--- config.mk ---
export PLATFORM = asap7
export DESIGN_NAME = mul_share_arbiter
export DESIGN_NICKNAME = d
export VERILOG_FILES = /design/src/rtl/kalman_pkg.sv /design/src/rtl/mul_share_arbiter_tag_fifo.sv /design/src/rtl/mul_share_arbiter.sv
export SDC_FILE = /design/constraint.sdc
export NUM_CORES = 1
export LEC_CHECK = 0
export BUFFER_PORTS_ARGS = -buffer_cell BUFx2_ASAP7_75t_R
export CAP_MARGIN = 20
export CORE_AREA = 1 1 26.2 26.4
export CORNER = TC
export DETAILED_ROUTE_END_ITERATION = 8
export DIE_AREA = 0 0 27.2 27.4
export PLACE_DENSITY = 0.54
export SYNTH_ARGS = -nofsm -noshare
export SYNTH_HDL_FRONTEND = slang
export SYNTH_SLANG_ARGS = --single-unit
export TNS_END_PERCENT = 20
--- constraint.sdc ---
# times in ps, capacitances in fF
create_clock -name clk -period 440 [get_ports clk]
set_input_delay 22 -clock clk [delete_from_list [all_inputs] [get_ports clk]]
set_output_delay 22 -clock clk [all_outputs]
set_load 10 [all_outputs]
--- src/rtl/kalman_pkg.sv ---
// kalman_pkg
//   Shared definitions for the Kalman datapath blocks. Holds the state
//   encoding and default sizing of the multiplier-sharing arbiter, plus
//   a small round-robin helper used when advancing the priority pointer.
package kalman_pkg;

  typedef enum logic {
    ARB_IDLE = 1'b0,
    ARB_LOCK = 1'b1
  } arb_state_t;

  localparam int ARB_DWIDTH_DEFAULT = 64;
  localparam int ARB_NREQ_DEFAULT   = 4;
  localparam int ARB_DEPTH_DEFAULT  = 8;

  // Next requester index after idx, wrapping at n.
  function automatic int rr_next(input int idx, input int n);
    return (idx + 1 >= n) ? 0 : idx + 1;
  endfunction

endpackage

--- src/rtl/mul_share_arbiter_tag_fifo.sv ---
// tag_fifo
//   Small synchronous FIFO holding the requester index of every multiply
//   that has been issued but not yet returned. The head entry tells the
//   arbiter which requester the next multiplier response belongs to.
//
// Ports
//   clk, rst    clock, synchronous active-high reset (empties the FIFO)
//   push        write push_data (ignored when full)
//   push_data   requester tag to store
//   pop         drop the head entry (ignored when empty)
//   head        oldest stored tag
//   empty/full  occupancy flags
//   count       number of stored tags, 0..DEPTH
module tag_fifo #(
  parameter int WIDTH = 2,
  parameter int DEPTH = 8
) (
  input  logic                   clk,
  input  logic                   rst,
  input  logic                   push,
  input  logic [WIDTH-1:0]       push_data,
  input  logic                   pop,
  output logic [WIDTH-1:0]       head,
  output logic                   empty,
  output logic                   full,
  output logic [$clog2(DEPTH):0] count
);

  localparam int AW = $clog2(DEPTH);
  localparam int CW = $clog2(DEPTH) + 1;

  logic [WIDTH-1:0] mem [DEPTH];
  logic [AW-1:0]    wr_ptr;
  logic [AW-1:0]    rd_ptr;
  logic             do_push;
  logic             do_pop;

  assign empty   = (count == '0);
  assign full    = (count == CW'(DEPTH));
  assign do_push = push && !full;
  assign do_pop  = pop && !empty;
  assign head    = mem[rd_ptr];

  // Storage carries no reset; the pointers and count define what is valid.
  always_ff @(posedge clk) begin
    if (do_push) begin
      mem[wr_ptr] <= push_data;
    end
  end

  // DEPTH is a power of two, so the pointers wrap on their own.
  always_ff @(posedge clk) begin
    if (rst) begin
      wr_ptr <= '0;
      rd_ptr <= '0;
      count  <= '0;
    end else begin
      if (do_push) begin
        wr_ptr <= wr_ptr + 1'b1;
      end
      if (do_pop) begin
        rd_ptr <= rd_ptr + 1'b1;
      end
      case ({do_push, do_pop})
        2'b10:   count <= count + 1'b1;
        2'b01:   count <= count - 1'b1;
        default: count <= count;
      endcase
    end
  end

endmodule

--- src/rtl/mul_share_arbiter.sv ---
// mul_share_arbiter
//   Shares one pipelined FP64 multiplier among NREQ requesters. Requests
//   are granted round-robin; a grant is locked for one handshake, then
//   the arbiter returns to idle (one bubble per request). The requester
//   index of every issued multiply is queued so in-order results can be
//   routed back to the right requester.
//
// Ports
//   clk, rst                 clock, synchronous active-high reset
//   req_valid/req_ready      per-requester request handshake
//   req_a, req_b             packed per-requester operands (slice i = requester i)
//   resp_valid/resp_ready    per-requester result handshake (resp_valid one-hot or zero)
//   resp_y                   result, broadcast to all requesters
//   m_req_*                  request port to the shared multiplier
//   m_resp_*                 response port from the multiplier (in issue order)
//   outstanding              issued, not yet returned multiplies
//   err_orphan               sticky: a response arrived with nothing outstanding
module mul_share_arbiter
  import kalman_pkg::*;
#(
  parameter int DWIDTH = ARB_DWIDTH_DEFAULT,
  parameter int NREQ   = ARB_NREQ_DEFAULT,
  parameter int DEPTH  = ARB_DEPTH_DEFAULT
) (
  input  logic                   clk,
  input  logic                   rst,
  input  logic [NREQ-1:0]        req_valid,
  output logic [NREQ-1:0]        req_ready,
  input  logic [NREQ*DWIDTH-1:0] req_a,
  input  logic [NREQ*DWIDTH-1:0] req_b,
  output logic [NREQ-1:0]        resp_valid,
  input  logic [NREQ-1:0]        resp_ready,
  output logic [DWIDTH-1:0]      resp_y,
  output logic                   m_req_valid,
  input  logic                   m_req_ready,
  output logic [DWIDTH-1:0]      m_req_a,
  output logic [DWIDTH-1:0]      m_req_b,
  input  logic                   m_resp_valid,
  output logic                   m_resp_ready,
  input  logic [DWIDTH-1:0]      m_resp_y,
  output logic [$clog2(DEPTH):0] outstanding,
  output logic                   err_orphan
);

  localparam int TW = $clog2(NREQ);

  arb_state_t    state;
  arb_state_t    state_nxt;
  logic [TW-1:0] grant;
  logic [TW-1:0] grant_nxt;
  logic [TW-1:0] rr_ptr;
  logic [TW-1:0] rr_ptr_nxt;
  logic [TW-1:0] winner;
  logic [TW-1:0] head;
  logic          fifo_empty;
  logic          fifo_full;
  logic          push;
  logic          pop;

  // Round-robin search: first valid requester at or after rr_ptr, wrapping.
  always_comb begin : rr_search
    int            idx;
    logic [TW-1:0] idx_t;
    logic          found;
    winner = '0;
    found  = 1'b0;
    idx    = 0;
    idx_t  = '0;
    for (int k = 0; k < NREQ; k++) begin
      idx   = (int'(rr_ptr) + k) % NREQ;
      idx_t = TW'(idx);
      if (!found && req_valid[idx_t]) begin
        found  = 1'b1;
        winner = idx_t;
      end
    end
  end

  // The grant only opens while the tag FIFO has room, so a full arbiter
  // leaves pending requests waiting while responses keep draining.
  always_comb begin : arb_fsm
    state_nxt   = state;
    grant_nxt   = grant;
    rr_ptr_nxt  = rr_ptr;
    push        = 1'b0;
    m_req_valid = 1'b0;
    req_ready   = '0;
    case (state)
      ARB_IDLE: begin
        if ((|req_valid) && !fifo_full) begin
          grant_nxt = winner;
          state_nxt = ARB_LOCK;
        end
      end
      ARB_LOCK: begin
        m_req_valid      = req_valid[grant];
        req_ready[grant] = m_req_ready;
        if (!req_valid[grant]) begin
          state_nxt = ARB_IDLE;
        end else if (m_req_ready) begin
          push       = 1'b1;
          rr_ptr_nxt = TW'(rr_next(int'(grant), NREQ));
          state_nxt  = ARB_IDLE;
        end
      end
      default: state_nxt = ARB_IDLE;
    endcase
  end

  assign m_req_a = req_a[grant*DWIDTH +: DWIDTH];
  assign m_req_b = req_b[grant*DWIDTH +: DWIDTH];

  always_ff @(posedge clk) begin
    if (rst) begin
      state  <= ARB_IDLE;
      grant  <= '0;
      rr_ptr <= '0;
    end else begin
      state  <= state_nxt;
      grant  <= grant_nxt;
      rr_ptr <= rr_ptr_nxt;
    end
  end

  // Results return in issue order, so the FIFO head names the owner. A
  // stalled owner back-pressures the multiplier and blocks later results.
  always_comb begin : resp_route
    resp_valid = '0;
    if (m_resp_valid && !fifo_empty) begin
      resp_valid[head] = 1'b1;
    end
  end

  assign m_resp_ready = !fifo_empty && resp_ready[head];
  assign resp_y       = m_resp_y;
  assign pop          = m_resp_valid && m_resp_ready;

  // A response with no tag queued can only come from a fault upstream or
  // a multiplier that missed a reset; latch it until the next reset.
  always_ff @(posedge clk) begin
    if (rst) begin
      err_orphan <= 1'b0;
    end else if (m_resp_valid && fifo_empty) begin
      err_orphan <= 1'b1;
    end
  end

  tag_fifo #(
    .WIDTH (TW),
    .DEPTH (DEPTH)
  ) u_tag_fifo (
    .clk       (clk),
    .rst       (rst),
    .push      (push),
    .push_data (grant),
    .pop       (pop),
    .head      (head),
    .empty     (fifo_empty),
    .full      (fifo_full),
    .count     (outstanding)
  );

endmodule

======== Word level (Yosys, flattened, before mapping) ========
Memory sizes are Yosys's and may differ from the RTL's. A register that Yosys moved wholly into a read port is not among the register bits.
Cells that the tools add are included.
word-level totals
  register bits ........................... 16
  latch bits .............................. 0
  memory bits (writable) .................. 16
  bits in read-only memories .............. 0
  output and inout port bits .............. 207
  logic and storage cells ................. 93
  memories kept ........................... 1
operators by class
  add/sub/neg operators ................... 8
  multiply operators ...................... 0
  divide/modulo/power cells ............... 0
  order comparisons ....................... 9
  equality and inequality tests ........... 3
  shift operators ......................... 2
  multiplexer cells ....................... 39
  bitwise logic cells ..................... 2
  reduce and logical (&&, ||, !) cells .... 22
memory list
  name            depth  bits a word  read ports  clocked after Yosys merged registers in  write ports  line                              RTL
  u_tag_fifo.mem  8      2            1           1                                        1            mul_share_arbiter_tag_fifo.sv:32  logic [WIDTH-1:0] mem [DEPTH];
operator list
  cell                   number
  $shiftx A256 B9 Y64    2
  $mux W1                20
  $lt A2 B3 Y1 const B   6
  $bmux W1 S2            6
  $logic_and A1 B1 Y1    12
  $mux W2                5
  $mux W4                2
  $pmux W4 S2            1
  $add A3 B1 Y3 const B  2
  $mux W3                2
  $logic_not A1 Y1       5
  $add A2 B2 Y2 const B  2
  $add A4 B1 Y4 const B  1
  $and A4 B4 Y4          1
  $demux W1 S2           2
  $eq A4 B4 Y1 const B   1
  $ge A2 B1 Y1 const B   2
  $logic_not A4 Y1       1
  $reduce_or A4 Y1       1
  $sub A4 B1 Y4 const B  1
  $add A2 B1 Y3 const B  1
  $ge A3 B3 Y1 const B   1
  $reduce_and A3 Y1      1
  $add A2 B1 Y2 const B  1
  6 further kinds        6

======== Logic depth before layout (Yosys ltp) ========
  word-level depth ........................ 12
  mapped depth ............................ 14
  gate-level depth less buffers ........... 12

======== By module ========
A second synthesis with hierarchy kept.
unflattened totals
  cells, all modules ...................... 1,176
  area, all modules ....................... 110.385 sq um
by module, submodules not included
  module             times used  cells each  area an instance (sq um)
  mul_share_arbiter  1           995         88.092
  tag_fifo           1           181         22.293

======== Least setup slack after synthesis ========
OpenSTA, ideal clock, no wires.
  path kind ............................... register to register
  from .................................... register (tool-made name)
  to ...................................... register u_tag_fifo.count[2]
  arrival ................................. 373.2 ps
  required time ........................... 420.5 ps
  setup slack ............................. 47.3 ps
  stages on the path, launching flop included .. 15
  buffers on the path ..................... 2
  cells stage by stage .................... DFFHQNx1 -> BUFx6f -> INVx1 -> OA211x2 -> OR3x1 -> NAND2x1 -> OA211x2 -> BUFx3 -> OAI21x1 -> INVx1 -> FAx1 -> AND2x2 -> OAI21x1 -> AND4x1 -> AO21x1
RTL lines
  item                    line                              RTL
  end signal: assignment  mul_share_arbiter_tag_fifo.sv:65  2'b10: count <= count + 1'b1;
  end signal: assignment  mul_share_arbiter_tag_fifo.sv:66  2'b01: count <= count - 1'b1;
  end signal: assignment  mul_share_arbiter_tag_fifo.sv:67  default: count <= count;
  end: declaration        mul_share_arbiter_tag_fifo.sv:26  output logic [$clog2(DEPTH):0] count

======== Worst setup path after layout ========
  from .................................... register grant[0]
  to ...................................... output m_req_a[34]
on the way
  longest elaborated chain between the ends .. 1
RTL lines
  item                      line                      RTL
  start: declaration        mul_share_arbiter.sv:49   logic [TW-1:0] grant;
  start signal: assignment  mul_share_arbiter.sv:120  grant <= grant_nxt;
  $shiftx A256 B9 Y64       mul_share_arbiter.sv:110  assign m_req_a = req_a[grant*DWIDTH +: DWIDTH];
  end: declaration          mul_share_arbiter.sv:36   output logic [DWIDTH-1:0] m_req_a,
No other way between the ends.

==> impl_metrics.json <==
{
  "die-area_um2": 745,
  "p_comb_share_pct": 87.7,
  "drv_cap": 0,
  "yosysUniqueCellTypes": 30,
  "ctsRootBufferMaster": "BUFx8",
  "wl_per_cell_um": 2.60,
  "viasPerCell": 6.43,
  "ys_ff_latch": 35,
  "start_util_pct": 17.4,
  "required_ps": 418,
  "fin_util_pct": 25.1,
  "fin_nets": 2293,
  "dpl_cell_area_um2": 155,
  "dp.cells": 1925,
  "worstMarginPinSlew_ps": 319,
  "crit_path_max_fanout": 100,
  "clock_skew_ps": 2.11,
  "layout_min_cycle_time_ps": 459,
  "ys_seq_area_share_pct": 9.30,
  "p_switching_mw": 1.16,
  "core_area_um2": 632,
  "drc": 0,
  "placementRows": 93,
  "htreeDepth": 2,
  "cp.arrival_ps": 437,
  "powerDensity_nw_per_um2": 13100,
  "cp-startpoint": "grant[0]",
  "start_kind": "register",
  "r2r_slack_ps": 22,
  "clock_path_buffers": 2,
  "areaGrowthSynthToFinish_pct": 44.8,
  "final_cell_mix": "668 x BUFx2, 264 x AO21x1, 257 x AND2x2",
  "grt_use_total_pct": 7.68,
  "slew_viol_final": 0,
  "fin_crit_sh_pct": 104,
  "vias": 12500,
  "min_from": "m_req_ready",
  "io_pins": 795,
  "die_w_um": 27.2,
  "clkPwrFrac_pct": 5.0,
  "ant_nets": 0,
  "intPower_mw": 0.925,
  "setup_viol": 46,
  "place_congestion": 0.606,
  "io_buffer_count": 666,
  "worstSetupEndpoint": "m_req_a[34]",
  "syn_inst": 1169,
  "min_path_type": "in -> reg",
  "syn_area_um2": 110,
  "path_clk_slew_ps": 15,
  "drive_gt1_share_pct": 75.1,
  "hold_viol": 0,
  "max-slew-margin-rel_pct": 0.279,
  "layout_commonest_cell": "BUFx2",
  "vdd.ir_drop.worst_v": 0.00361,
  "reg2reg_depth": 12,
  "die_y_um": 27.4,
  "dp_hpwl_um": 4230,
  "violations": "negative setup slack",
  "final_area_um2": 159,
  "grt_pass1_wl_um": 7180,
  "detail_route.iter0.violations": 239,
  "p_seq_share_pct": 7.3,
  "stdcell_count": 1938,
  "n_antenna_cell": 0,
  "p_leak_nw": 146,
  "worstSetupPathType": "reg -> out",
  "fmax_mhz": 2180,
  "cts.sinks": 35,
  "cp-end-kind": "output port",
  "tritoncts": "done",
  "setup_slack_ps": -19.2,
  "routed_wl_um": 5040,
  "switching_share_pct": 55.6,
  "grt_start_max_net_pins": 137,
  "overflow": 0,
  "synthesis.nets": 1758,
  "outcome": "complete, but fails checks",
  "dr.pass1.iters": 4,
  "cts_buffers": 5,
  "rr_endpoint": "u_tag_fifo.count[2]",
  "grt_pass1_vias": 12400,
  "synth.avg_cell_area_um2": 0.0939,
  "insertion_delay_ps": 47,
  "ys.warnings.count": 1
}
-- routing by layer --
layer  track usage (%)  vias to the layer above  routed length [um]
M1                   -                     4895                   -
M2                14.0                     5942                1560
M3                13.3                     1025                2020
M4                4.98                      521                 751
M5                5.45                       52                 639
M6                1.05                       18                  69
M7                   0                        -                   1
-- kinds of logic (layout without fill, tap and decap cells) --
kind of cell	after synthesis	after routing	share of synthesized area, %
XOR/XNOR	3	3	0.439
AND/OR/NAND/NOR	487	487	39.2
AO/OA/AOI/OAI	442	442	38.2
adder cells (fa/ha/maj)	1	1	0.186
flip-flops	35	35	9.30
buffers and inverters	201	737	12.7
-- worst min path at each step --
stage	slack, ps	depth (start not counted)	endpoint
final	7	3	state
after global routing	8	3	state
after CTS	6	3	state
after detailed placement	44	0	resp_y[10]
after global placement	44	0	resp_y[10]
after floorplan	38	2	state
-- synthesized netlist by cell type --
master | n | area [um2]
OAI22x1 | 3 | 0.437
OR3x1 | 14 | 1.22
OA21x2 | 152 | 15.5
OR2x2 | 132 | 11.5
AO221x1 | 3 | 0.437
BUFx6f | 4 | 0.583
NOR3x1 | 2 | 0.321
OA211x2 | 14 | 1.63
OA221x2 | 1 | 0.233
AO21x2 | 1 | 0.102
NOR2x1 | 5 | 0.437
OR4x1 | 9 | 0.919
XOR2x2 | 1 | 0.160
AND3x1 | 10 | 0.875
AND3x2 | 1 | 0.102
AO21x1 | 264 | 23.1
BUFx3 | 2 | 0.175
OAI21x1 | 3 | 0.350
AOI21x1 | 1 | 0.117
FAx1 | 1 | 0.204
INVx5 | 1 | 0.102
NAND2x1 | 35 | 3.06
AND2x2 | 273 | 23.9
BUFx2 | 154 | 11.2
AND4x1 | 5 | 0.510
DFFHQNx1 | 35 | 10.2
XNOR2x2 | 2 | 0.321
BUFx4f | 1 | 0.117
OR2x4 | 1 | 0.117
INVx1 | 39 | 1.71
-- layout make-up --
cell class,count,area (um2)
clock buffer,8,1.55
timing repair buffer,689,51.8
sequential,35,10.3
multi-input combinational,933,86.5
inverter,40,1.92
fill,2997,473
tap,233,6.79
-- critical path, cell delays in order, from the launching register on --
cell      delay [ps]
DFFHQNx3          82
BUFx6f            33
AND2x2            71
AO21x1            24
OR2x2             22
OA21x2            21
BUFx2             38
-- registers in the layout (all words and copies together) (netlist names), named ones only --
| register | cells |
|---|---|
| rr_ptr | 2 |
| grant | 2 |
| state | 1 |
| err_orphan | 1 |
| u_tag_fifo.mem | 16 |
| u_tag_fifo.count | 4 |
| u_tag_fifo.wr_ptr | 3 |
| u_tag_fifo.rd_ptr | 3 |
-- through the flow --
stage | hold WS [ps] | setup slack (ps) | power (mW) | TNS (ps)
2_1_floorplan | 37.6 | 47.3 | 1.66 | 0
3_3_place_gp | 44.2 | 23.3 | 1.96 | 0
3_5_place_dp | 44.2 | 18.8 | 1.96 | 0
4_1_cts | 6.40 | 6.22 | 2.07 | 0
5_1_grt | 8.40 | -3.48 | 2.15 | -12.8
6_report | 6.85 | -19.2 | 2.08 | -471
-- power groups by stage --
stage | clock [mW] | combinational (mW) | sequential (mW)
after floorplan | 0 | 1.51 | 0.146
after CTS | 0.105 | 1.81 | 0.153
after detailed placement | 0 | 1.80 | 0.156
final | 0.104 | 1.83 | 0.152
after global placement | 0 | 1.80 | 0.155
after global routing | 0.109 | 1.89 | 0.154
-- what timing repair did --
action	4_1_cts	5_1_grt
setup buffers	0	2
endpoints found under the setup margin	12	65
pin swaps	0	11
gates cloned	0	1
hold buffers	1	0
gates resized for setup	2	31
endpoints found under the hold margin	2	0
(Power assumes the default switching activity.)
